$ cat src/rtl/addsub_share_arb.sv
// addsub_share_arb
//   Shares one W-bit add/subtract datapath between NREQ requesters. A
//   round-robin arbiter picks one valid requester per cycle. Its result
//   (with carry/no-borrow and requester tag) is captured in a single output
//   register that supports backpressure.
//
// Ports
//   CLK, ASYNCRESETN    clock, asynchronous active-low reset
//   REQ_VALID/READY     per-requester handshake (one bit per requester)
//   REQ_OP              per-requester op: 0 = add, 1 = subtract (I0 - I1)
//   REQ_I0/REQ_I1       packed operands, requester i at [i*W +: W]
//   O_VALID/O_READY     result handshake
//   O, O_COUT, O_TAG    result, carry out (subtract: 1 = no borrow), source
//   OP_CNT              saturating count of accepted operations
//
// state    | meaning
// ---------+-----------------------------------------------
// ST_EMPTY | result register empty, O_VALID = 0
// ST_FULL  | result register holds a result, O_VALID = 1
module addsub_share_arb #(
    parameter int W    = 8,
    parameter int NREQ = 4,
    parameter int TAGW = 2,
    parameter int CNTW = 16
) (
    input  logic              CLK,
    input  logic              ASYNCRESETN,
    input  logic [NREQ-1:0]   REQ_VALID,
    output logic [NREQ-1:0]   REQ_READY,
    input  logic [NREQ-1:0]   REQ_OP,
    input  logic [NREQ*W-1:0] REQ_I0,
    input  logic [NREQ*W-1:0] REQ_I1,
    output logic              O_VALID,
    input  logic              O_READY,
    output logic [W-1:0]      O,
    output logic              O_COUT,
    output logic [TAGW-1:0]   O_TAG,
    output logic [CNTW-1:0]   OP_CNT
);

    typedef enum logic {
        ST_EMPTY = 1'b0,
        ST_FULL  = 1'b1
    } state_t;

    state_t          r_state;
    state_t          w_state_nxt;
    logic [TAGW-1:0] r_ptr;
    logic [TAGW-1:0] w_ptr_nxt;
    logic [TAGW-1:0] w_gnt;
    logic            w_found;
    logic            w_can_accept;
    logic            w_hs;
    logic [W-1:0]    w_a;
    logic [W-1:0]    w_b;
    logic            w_op;
    logic [W:0]      w_sum;
    logic [W-1:0]    r_o;
    logic            r_cout;
    logic [TAGW-1:0] r_tag;
    logic [CNTW-1:0] r_op_cnt;

    // Round-robin search: first valid requester at or after the pointer.
    always_comb begin
        int idx;
        idx     = 0;
        w_found = 1'b0;
        w_gnt   = '0;
        for (int k = 0; k < NREQ; k++) begin
            idx = int'(r_ptr) + k;
            if (idx >= NREQ) idx = idx - NREQ;
            if (!w_found && REQ_VALID[idx]) begin
                w_found = 1'b1;
                w_gnt   = TAGW'(idx);
            end
        end
    end

    assign w_can_accept = (r_state == ST_EMPTY) || O_READY;
    // Reset term keeps READY low while reset is held, independent of O_READY.
    assign w_hs         = w_found && w_can_accept && ASYNCRESETN;
    assign REQ_READY    = w_hs ? (NREQ'(1) << w_gnt) : '0;
    assign w_ptr_nxt    = (int'(w_gnt) == NREQ - 1) ? '0 : w_gnt + 1'b1;

    // Subtract is I0 + ~I1 + 1; bit W is carry, i.e. "no borrow" for subtract.
    assign w_op  = REQ_OP[w_gnt];
    assign w_a   = REQ_I0[int'(w_gnt)*W +: W];
    assign w_b   = w_op ? ~REQ_I1[int'(w_gnt)*W +: W] : REQ_I1[int'(w_gnt)*W +: W];
    assign w_sum = {1'b0, w_a} + {1'b0, w_b} + (W+1)'(w_op);

    always_comb begin
        w_state_nxt = r_state;
        case (r_state)
            ST_EMPTY: if (w_hs) w_state_nxt = ST_FULL;
            ST_FULL: begin
                if (w_hs)         w_state_nxt = ST_FULL;
                else if (O_READY) w_state_nxt = ST_EMPTY;
            end
        endcase
    end

    always_ff @(posedge CLK or negedge ASYNCRESETN) begin
        if (!ASYNCRESETN) begin
            r_state  <= ST_EMPTY;
            r_o      <= '0;
            r_cout   <= 1'b0;
            r_tag    <= '0;
            r_ptr    <= '0;
            r_op_cnt <= '0;
        end else begin
            r_state <= w_state_nxt;
            if (w_hs) begin
                r_o    <= w_sum[W-1:0];
                r_cout <= w_sum[W];
                r_tag  <= w_gnt;
                r_ptr  <= w_ptr_nxt;
                if (r_op_cnt != '1) r_op_cnt <= r_op_cnt + 1'b1;
            end
        end
    end

    assign O_VALID = (r_state == ST_FULL);
    assign O       = r_o;
    assign O_COUT  = r_cout;
    assign O_TAG   = r_tag;
    assign OP_CNT  = r_op_cnt;

    // A waiting requester that keeps VALID must not change its payload.
    for (genvar gi = 0; gi < NREQ; gi++) begin : g_req_chk
        a_req_stable: assert property (@(posedge CLK) disable iff (!ASYNCRESETN)
            (REQ_VALID[gi] && !REQ_READY[gi]) |=>
            (!REQ_VALID[gi] || ($stable(REQ_OP[gi]) &&
                                $stable(REQ_I0[gi*W +: W]) &&
                                $stable(REQ_I1[gi*W +: W]))));
    end

endmodule

$ cat config.mk
export PLATFORM = asap7
export DESIGN_NAME = addsub_share_arb
export DESIGN_NICKNAME = d
export VERILOG_FILES = /design/src/rtl/addsub_share_arb.sv
export SDC_FILE = /design/constraint.sdc
export NUM_CORES = 1
export LEC_CHECK = 0
export ABC_AREA = 1
export BUFFER_PORTS_ARGS = -buffer_cell BUFx2_ASAP7_75t_R
export CAP_MARGIN = 10
export CORE_MARGIN = 3
export CORE_UTILIZATION = 59
export CORNER = BC
export CTS_CLUSTER_DIAMETER = 5
export DETAILED_ROUTE_END_ITERATION = 6
export GPL_ROUTABILITY_DRIVEN = 1
export HOLD_SLACK_MARGIN = 10.0
export PLACE_DENSITY_LB_ADDON = 0.15
export SYNTH_ARGS = -nofsm -noshare
export SYNTH_HDL_FRONTEND = slang
export SYNTH_SLANG_ARGS = --single-unit
$ cat constraint.sdc
# times in ps, capacitances in fF
create_clock -name CLK -period 990 [get_ports CLK]
set_clock_uncertainty 5 [all_clocks]
set_input_delay 198 -clock CLK [delete_from_list [all_inputs] [get_ports CLK]]
set_output_delay 198 -clock CLK [all_outputs]
set_load 10 [all_outputs]
# After elaboration in Yosys (flattened, before gate mapping)

Cells that the tools add are included.

Register bits after elaboration: 30
Logic and storage cells: 76
Input bits: 75
Output and inout port bits: 32

Bitwise gates (word level): 2
Order comparisons: 9
Equal/unequal tests: 2
Shift-type cells: 3
Reduce and logical (&&, ||, !) cells: 10
Mux-type cells: 33
Add/subtract/negate cells: 11

Operator list:

| kind                    | count |
|---|---|
| $lt A32 B4 Y1 const B   | 4 |
| $mux W32                | 4 |
| $shiftx A32 B6 Y8       | 2 |
| $add A16 B1 Y16 const B | 1 |
| $mux W1                 | 16 |
| $ne A16 B16 Y1 const B  | 1 |
| $sub A3 B3 Y4 const B   | 3 |
| $bmux W1 S2             | 5 |
| $mux W2                 | 5 |
| $add A8 B8 Y9           | 1 |
| $add A9 B1 Y9           | 1 |
| $ge A3 B3 Y1 const B    | 3 |
| $mux W8                 | 1 |
| $not A8 Y8              | 1 |
| $add A2 B2 Y3 const B   | 2 |
| $logic_and A1 B1 Y1     | 5 |
| $mux W4                 | 1 |
| $shl A1 B2 Y4 const A   | 1 |
| $sub A2 B3 Y4 const B   | 1 |
| $add A2 B1 Y3 const B   | 1 |
| $ge A2 B3 Y1 const B    | 1 |
| $logic_not A1 Y1        | 3 |
| $lt A2 B3 Y1 const B    | 1 |
| $add A2 B1 Y2 const B   | 1 |
| other kinds (5)         | 5 |

# Longest topological paths before layout

Gate-level depths: netlist of run 1.

Word-level depth: 20
Gate-level depth with buffers: 22
Depth with buffers taken out: 22

# Least setup slack after synthesis of run 1

OpenSTA, ideal clock, no wires.

Path kind: in2out
Start: in REQ_VALID[2]
End: out REQ_READY[0]
Arrival: 423.6 ps
Stages on the path: 10
Buffers on the path: 1
Setup slack: 363.4 ps
Data required time: 787.0 ps
Cells stage by stage: NAND2x1 -> INVx1 -> NOR2x1 -> NAND2x2 -> OAI21x1 -> NAND2x2 -> OAI21x1 -> BUFx3 -> NAND2x1 -> NOR2x1

Word-level cells in the longest chain between the ends: 16
Elaborated cells between the ends (all ways): 30
Classes of those cells: shift (1); mux (21); reduce/logical (8)

RTL lines:

| what                                        | line | text |
|---|---|---|
| start: declaration                          | 28   | `input logic [NREQ-1:0] REQ_VALID,` |
| $bmux W1 S2                                 | 72   | `if (!w_found && REQ_VALID[idx]) begin` |
| $mux W1 (implied by the code) (2 in series) | 72   |  |
| $mux W1                                     | 72   |  |
| $logic_not A1 Y1                            | 72   |  |
| $logic_and A1 B1 Y1                         | 72   |  |
| $mux W1                                     | 72   |  |
| $logic_not A1 Y1                            | 72   |  |
| $logic_and A1 B1 Y1                         | 72   |  |
| $mux W1                                     | 72   |  |
| $logic_not A1 Y1                            | 72   |  |
| $logic_and A1 B1 Y1                         | 72   |  |
| $mux W1                                     | 72   |  |
| $logic_and A1 B1 Y1 (2 in series)           | 81   | `assign w_hs = w_found && w_can_accept && ASYNCRESETN;` |
| $mux W4 (*)                                 | 82   | `assign REQ_READY = w_hs ? (NREQ'(1) << w_gnt) : '0;` |
| end: declaration                            | 29   | `output logic [NREQ-1:0] REQ_READY,` |

Every way passes the cells marked *; elsewhere a longest branch is shown, timed or not. The select of a mux whose other input is x is not followed.

# Worst setup path after layout of run 1

Start: in REQ_VALID[2]
End: out REQ_READY[3]

Same word-level chain as after synthesis.

==> run metrics, run 1 <==
Min Clock Period, post-route 677 ps; Clock Latency Late Sink 37 ps; cell area after layout 62.3 sq um; # port buffers 106; CP Class in -> out; M4 GRT Util 5.44%; die area 235 sq um; Final Slew Violations 0; total negative slack 0 ps; Yosys cell types 29; busiest grt layer M2; nets@finish 670; flops & latches, synth 30; synthesized instance count 464; Rows 33; Ys Warns 1; post-synth top area share 22.2%; Worst Hold Class reg -> reg; Final Hold Violating Endpoints 0; Max Root-Sink Buffers 2; Post-CTS Resized 0; Clock Pin Slew Worst Setup and Hold Paths 20 ps; Placer Congestion 0.523; Max stage delay on crit path 39 ps; largest net degree at the start of global routing 37; Clock H-tree levels 2; unrepaired setup endpoints after global routing false; startpoint types primary input; Post-DRT Antenna Nets 0; M2 usage 11.2%; M3 Usage GRT 10.4%; Post-CTS Setup Bufs 0; vias in the first global route 3837; area of the mapped netlist 51.3 sq um; Synth Flop Type DFFASRHQNx1; DRC viols 0; total CTS buffers 5; DP Area 60.8 sq um; CP cell instances BUFx2 -> NAND2x1 -> INVx1 -> NOR2x1 -> NAND2x2 -> OAI21x1 -> NAND2x2 -> OAI21x1 -> BUFx16f -> INVx3 -> NAND2x1 -> NOR2x1 -> BUFx2; Critical-path top delay cell NAND2x2; Final Cycle Share 68.4%; Ant. Diodes 0; Worst EP required 787 ps; TritonCTS Sinks 30; total congestion overflow 0; Critical Path End Type primary output; most common cell after layout, fill and taps aside BUFx2; aggregate global-route resource usage 6.16%; core area 82.8 sq um; most frequent cells in the layout 112 x BUFx2, 91 x INVx1, 69 x NAND2x1; DR vias 3927; Syn Area/Cell 0.111 sq um; status finished clean; M2 wire length 381 um; CTS Hold Bufs 0; drt initial violations 65; post-DP HPWL 1060 um; number of max-cap violations 0; Finish-stage setup viols 0; M4 WL 217 um; Initial Util 62.0%; Max Freq 1.48 GHz; sequential fraction of the synthesis area 22.2%; root buffer cell BUFx2; first-pass GRT wire length 1860 um; Slew @ Worst Pin 159 ps; Area Growth Syn to Fin 21.3%; worst-path fanout max 19; Worst slew margin 50.4%; DR vias/cell 5.94; I/O pin total 107; Synth area leaders DFFASRHQNx1 22%, NAND2x1 12%, NOR2x1 11%; layout cell share with drive strength beyond 1 31.1%; WHS 32.7 ps; critical path arrival 474 ps; Avg WL per Cell 1.82 um; die height 15.3 um; CTS tree done; Die X 15.3 um; share of flip-flops with an asynchronous set or reset 100%; DRT Pass-1 Iters 2; routed wire length 1200 um; area leader, netlist DFFASRHQNx1; M3 Wirelength 492 um
## routing by layer
| layer | part of all wire, % | vias up |
|---|---|---|
| M7 | 0 | - |
| M6 | 0 | 0 |
| M5 | 9.2 | 0 |
| M4 | 18 | 50 |
| M3 | 41 | 199 |
| M2 | 32 | 2030 |
| M1 | - | 1648 |
## cell type report
class,count,area (sq um)
multi-input cells,325,34.2
repair buffers,109,8.51
flip-flops and latches,30,11.4
clock buffers,8,0.846
inverters,93,4.11
fillers,461,20.5
tie cells,30,1.31
well taps,66,1.92
## flip-flops by register name (all words and copies together), names as in the netlist
| register | flops |
|---|---|
| O | 8 |
| O_TAG | 2 |
| r_ptr | 2 |
| O_VALID | 1 |
| OP_CNT | 16 |
| O_COUT | 1 |
## path summary, 6_finish.rpt
kind,start,to,slack (ps),depth (start not counted)
hold / removal,OP_CNT[15],OP_CNT[15],33,1
max in group asynchronous,ASYNCRESETN,OP_CNT[4],785,1
setup reg to reg,r_ptr[0],O[4],468,18
min in group asynchronous,ASYNCRESETN,OP_CNT[7],166,1
hold reg to reg,OP_CNT[15],OP_CNT[15],33,1
setup / recovery,REQ_VALID[2],REQ_READY[3],313,13
## through the flow
stage / utilization, % / setup slack [ps] / std cells
floorplan: - / 363 / 493
global placement: 73.3 / 227 / 650
detailed placement: 73.5 / 222 / 651
CTS: 74.5 / 221 / 659
global route: 75.2 / 304 / 661
finish: 75.2 / 313 / 661
## critical path: cells and delay by family
| kind | cells | cell delay (ps) |
|---|---|---|
| buffers and inverters | 5 | 106 |
| AO/OA/AOI/OAI | 2 | 45 |
| AND/OR/NAND/NOR | 6 | 115 |
## logic make-up after synthesis
family	synth area share, %
AO/OA/AOI/OAI	24.3
buffers and inverters	11.1
XOR/XNOR	9.69
AND/OR/NAND/NOR	32.0
other	0.0852
adder cells (fa/ha/maj)	0.653
flip-flops	22.2
## cell usage after synthesis (3+ instances only)
library cell and count:
AND2x2 19, AND3x1 12, AO21x1 23, AOI21x1 38, BUFx2 8, BUFx6f 4
DFFASRHQNx1 30, INVx1 91, NAND2x1 69, NAND2x2 4, NOR2x1 67, NOR2x2 3
OA21x2 6, OAI21x1 39, OAI22x1 5, XOR2x2 29
Power of run 1 is not shown: default switching activity piles up to over one toggle a cycle in this logic, so the estimate is an artifact.
==> run 2, diff against run 1 <==
--- a/config.mk
+++ b/config.mk
@@ -5,11 +5,11 @@
 export SDC_FILE = /design/constraint.sdc
 export NUM_CORES = 1
 export LEC_CHECK = 0
-export ABC_AREA = 1
+export ABC_AREA = 0
 export BUFFER_PORTS_ARGS = -buffer_cell BUFx2_ASAP7_75t_R
 export CAP_MARGIN = 10
 export CORE_MARGIN = 3
-export CORE_UTILIZATION = 59
+export CORE_UTILIZATION = 49
 export CORNER = BC
 export CTS_CLUSTER_DIAMETER = 5
 export DETAILED_ROUTE_END_ITERATION = 6
==> constraint.sdc (replaced) <==
# times in ps, capacitances in fF
create_clock -name CLK -period 605 [get_ports CLK]
set_clock_uncertainty 5 [all_clocks]
set_input_delay 121 -clock CLK [delete_from_list [all_inputs] [get_ports CLK]]
set_output_delay 121 -clock CLK [all_outputs]
set_load 10 [all_outputs]
==> run 2 against run 1 <==
Sequential cell count unchanged. Utilization fell by 13 points. Final area decreased by 8.1%. Register-to-register slack worse by 290 ps. Via count fell by 7.7%. Routed wire length down 3.6%. Clock-buffer cell count is 1 lower.
==> run metrics, run 2 <==
Worst Hold Endpoint O_TAG[0]; CTS Hold Bufs 0; DR vias/cell 6.73; area leader, netlist DFFASRHQNx1; core area 91.9 sq um; number of max-cap violations 0; first-pass GRT wire length 1740 um; total negative slack 0 ps; area of the mapped netlist 46.7 sq um; R2R Setup Slk 181 ps; Critical Path End Type primary output; DRC viols 0; Max Root-Sink Buffers 2; nets@finish 544; Largest register FFs 16; layout cell share with drive strength beyond 1 56.7%; CTS tree done; Clock H-tree levels 2; Rows 35; routed wire length 1160 um; post-synth top area share 24.3%; flops & latches, synth 30; Worst EP required 479 ps; maximum vdd drop 0.00485 V; Area Growth Syn to Fin 22.5%; count leader, synth INVx1; worst reg2reg path depth 12; Worst slew margin 68.5%; Slew @ Worst Pin 101 ps; # port buffers 106; M3 Wirelength 467 um; Placer Congestion 0.536; vias in the first global route 3312; Avg WL per Cell 2.15 um; DR vias 3625; TritonCTS Sinks 30; pwr dens 14700 nW/um^2; synthesized instance count 343; root buffer cell BUFx2; most common cell after layout, fill and taps aside BUFx2; status finished clean; total congestion overflow 0; Ant. Diodes 0; die height 15.8 um; Syn Area/Cell 0.136 sq um; cell area after layout 57.2 sq um; M4 WL 207 um; M2 wire length 399 um; Clock Pin Slew Worst Setup and Hold Paths 22 ps; post-DP HPWL 996 um; number of fill cells 543; Synth Flop Type DFFASRHQNx1; Final Cycle Share 77.0%; CP Launch Point REQ_VALID[0]; critical path arrival 340 ps; most frequent cells in the layout 111 x BUFx2, 34 x INVx1, 31 x OA211x2; startpoint types primary input; Post-CTS Resized 0; Post-DRT Antenna Nets 0; sequential fraction of the synthesis area 24.3%; Final Hold Violating Endpoints 0; unrepaired setup endpoints after global routing false; aggregate global-route resource usage 5.43%; share of flip-flops with an asynchronous set or reset 100%; Post-synth top cells 34 x INVx1, 31 x OA211x2, 30 x AND2x2, 30 x DFFASRHQNx1, 25 x AO211x2; Clock Latency Late Sink 38 ps; total CTS buffers 5; hold path depth 2; Initial Util 50.9%; worst hold start O_TAG[0]; Worst Hold Class reg -> reg; Post-CTS Setup Bufs 0; largest net degree at the start of global routing 32; DRT Pass-1 Iters 4; Max Used Layer M5; Finish-stage setup viols 0; origin of the critical flop-to-flop path r_ptr[0]; Min Clock Period, post-route 466 ps; Yosys cell types 36; Max Freq 2.15 GHz; Ys Warns 1; DP Area 56.3 sq um; total power 0.840 mW; r2r endpoint O[4]; Leak 30.8 nW; die area 248 sq um; WHS 43.0 ps; CP Class in -> out; drt initial violations 140; Final Slew Violations 0; Synth area leaders DFFASRHQNx1 24%, AO211x2 12%, OA211x2 7.7%; I/O pin total 107; worst-path fanout max 25; Die X 15.8 um
[run 2: routing by layer]
layer / vias to the layer above / global-route usage, %
M4: 51 / 4.88
M1: 1464 / -
M2: 1908 / 10.3
M5: 0 / 2.64
M6: 0 / 0
M3: 202 / 9.17
M7: - / 0
[run 2: worst max-delay path, cell delays in order]
cell and delay (ps):
BUFx2 15, AO21x1 17, NAND2x1 42, OAI21x1 53, BUFx3 38, AND3x1 19, BUFx2 26
[run 2: area by class of cell]
class                   count  area (sq um)  area share, %
multi-input cells         255          31.9           55.7
flip-flops and latches     30          11.4           19.9
repair buffers            111          8.16           14.3
well taps                  70          2.04           3.57
inverters                  35          1.55           2.70
tie cells                  30          1.31           2.29
clock buffers               7         0.831           1.45
clock inverters             1        0.0729          0.127
[run 2: kinds of logic after synthesis]
group / share of synthesized area [%]
adders and majority gates: 0.999
other: 0.0936
DFF: 24.3
xor gates and xnor gates: 8.58
buffers and inverters: 7.27
AOI/OAI and AO/OA: 39.8
and+or+nand+nor: 18.9
[run 2: how the worst max path moves through the flow]
stage	endpoint
6_report	REQ_READY[0]
3_5_place_dp	O[4]
4_1_cts	REQ_READY[0]
3_3_place_gp	O[4]
2_1_floorplan	O[6]
5_1_grt	REQ_READY[0]
[run 2: report_power, final]
part	total, mW	switching (mW)	internal (mW)
Clock	0.0616	0.0274	0.0342
Combinational	0.653	0.342	0.310
Sequential	0.125	0.0196	0.106
[run 2: metrics by stage]
step	utilization, %	setup slack, ps	cells
3_5_place_dp	61.3	113	531
5_1_grt	62.3	128	539
6_report	62.3	139	539
2_1_floorplan	-	195	372
4_1_cts	62.3	142	539
3_3_place_gp	61.3	119	531
No activity file was read; power rests on OpenSTA's default activity.
==> run 3, diff against run 2 <==
==> constraint.sdc (replaced) <==
# times in ps, capacitances in fF
create_clock -name CLK -period 375 [get_ports CLK]
set_clock_uncertainty 5 [all_clocks]
set_input_delay 75 -clock CLK [delete_from_list [all_inputs] [get_ports CLK]]
set_output_delay 75 -clock CLK [all_outputs]
set_load 10 [all_outputs]
==> run 3 against run 2 <==
Register-to-register slack worse by 160 ps. Final cell count is 5.4% higher. Non-clock buffer count is 29 higher. Utilization is 2.9 points higher. Worst setup slack worse by 120 ps. Routed wire length is 3.4% higher. Die area stayed put. Sequential share of layout area is 0.88 points lower. Global-route usage is 0.21 points higher. Power is 71% higher. Clock-buffer cell count is 1 lower. Clock power is 25% higher. Largest cell class unchanged. Largest power group unchanged.
==> run metrics, run 3 (synthesis results as in run 2) <==
status finished clean; number of max-cap violations 0; aggregate global-route resource usage 5.64%; die height 15.8 um; Post-CTS Setup Bufs 0; Post-CTS Resized 0; total power 1.43 mW; Final Cycle Share 94.8%; routed wire length 1200 um; DR vias 3762; Avg WL per Cell 2.11 um; Worst EP required 393 ps; CTS Hold Bufs 0; nets@finish 573; DRT Pass-1 Iters 2; Worst Hold Endpoint O_TAG[1]; total negative slack 0 ps; r2r endpoint O[4]; total CTS buffers 5; DRC viols 0; layout cell share with drive strength beyond 1 59.2%; Placer Congestion 0.545; Core Util, Final 65.2%; hold path depth 2; I/O pin total 107; total congestion overflow 0; origin of the critical flop-to-flop path r_ptr[1]; Clock Pin Slew Worst Setup and Hold Paths 24 ps; Worst slew margin 68.8%; Net Sw Power 0.649 mW; first-pass GRT wire length 1800 um; Sw Ratio 45.3%; cell area after layout 59.9 sq um; M3 Wirelength 502 um; # port buffers 106; Rows 35; Post-DRT Antenna Nets 0; Leak 33.1 nW; Initial Util 50.9%; Largest register FFs 16; pwr dens 23900 nW/um^2; worst hold start O_TAG[1]; drt initial violations 101; Pint 0.784 mW; Reg area 11.4 sq um; worst reg2reg path depth 12; clock group share of total power 5.4%; non-filler cells, final 568; Clock H-tree levels 2; CTS tree done; M2 wire length 400 um; DP Area 59.2 sq um; unrepaired setup endpoints after global routing false; Finish-stage setup viols 0; most common cell after layout, fill and taps aside BUFx2; Flop pwr share 14.1%; Die X 15.8 um; DR vias/cell 6.62; Final Hold Violating Endpoints 0; Placed Cells 560; vias in the first global route 3631; Area Growth Syn to Fin 28.2%; startpoint types flip-flop; pre-CTS setup slack 1.61 ps; combinational share of power 80.5%; CP Class reg -> reg; Clock Latency Late Sink 38 ps; maximum vdd drop 0.00875 V; Min Clock Period, post-route 355 ps; Critical Path End Type flip-flop; post-DP HPWL 1050 um; worst-path fanout max 18; die area 248 sq um; M4 WL 207 um; area of the multi-input gates 31.9 sq um; R2R Setup Slk 20 ps; Ant. Diodes 0; WHS 44.0 ps; Worst Hold Class reg -> reg; largest net degree at the start of global routing 31; Final Slew Violations 0; Setup WS post-layout 19.6 ps; most frequent cells in the layout 111 x BUFx2, 34 x INVx1, 31 x OA211x2; Max Freq 2.81 GHz; Max Root-Sink Buffers 2; Slew @ Worst Pin 99.7 ps; critical path arrival 374 ps; core area 91.9 sq um; root buffer cell BUFx2; TritonCTS Sinks 30; number of fill cells 558
## run 3: cell count changes in the layout (fill, tap and decap cells not counted)
| cell | before | now |
|---|---|---|
| BUFx12 | 2 | 0 |
| BUFx3 | 5 | 28 |
| BUFx6f | 0 | 6 |
| BUFx8 | 0 | 1 |
| INVx3 | 1 | 2 |
## run 3: final cells by class
class | count | area share, %
clock inverter | 2 | 0.243
tie | 30 | 2.19
sequential | 30 | 19.0
tap | 70 | 3.41
multi-input combinational | 255 | 53.2
clock buffer | 6 | 0.900
timing repair buffer | 140 | 18.4
inverter | 35 | 2.58
## run 3: worst max path at each step
stage / from / to
floorplan: REQ_VALID[1] / O[6]
global placement: REQ_VALID[0] / O[7]
detailed placement: REQ_VALID[0] / O[4]
CTS: r_ptr[1] / O[4]
global route: r_ptr[1] / O[4]
finish: r_ptr[1] / O[4]
## run 3: critical path, cell delays in order (launching register included)
cell,delay (ps)
DFFASRHQNx1,60
AND2x2,24
AO21x1,18
AO221x1,25
BUFx6f,19
BUFx3,28
AO211x2,22
AND2x2,17
AND2x2,16
AO221x1,21
AO32x1,35
XOR2x2,29
AO21x1,13
## run 3: layer usage
layer  global-route usage (%)  up-vias  share of wire (%)
M3                       10.2      205                 42
M5                       2.78        2                7.4
M4                       4.80       51                 17
M7                          0        -                  0
M2                       10.2     1982                 33
M1                          -     1522                  -
M6                          0        0                  0
## run 3: power by group through the flow
stage / Combinational, mW / Sequential [mW] / Clock, mW
4_1_cts: 1.16 / 0.203 / 0.0775
2_1_floorplan: 0.956 / 0.202 / 0
6_report: 1.15 / 0.202 / 0.0770
5_1_grt: 1.20 / 0.206 / 0.0807
3_5_place_dp: 1.16 / 0.206 / 0
3_3_place_gp: 1.15 / 0.205 / 0
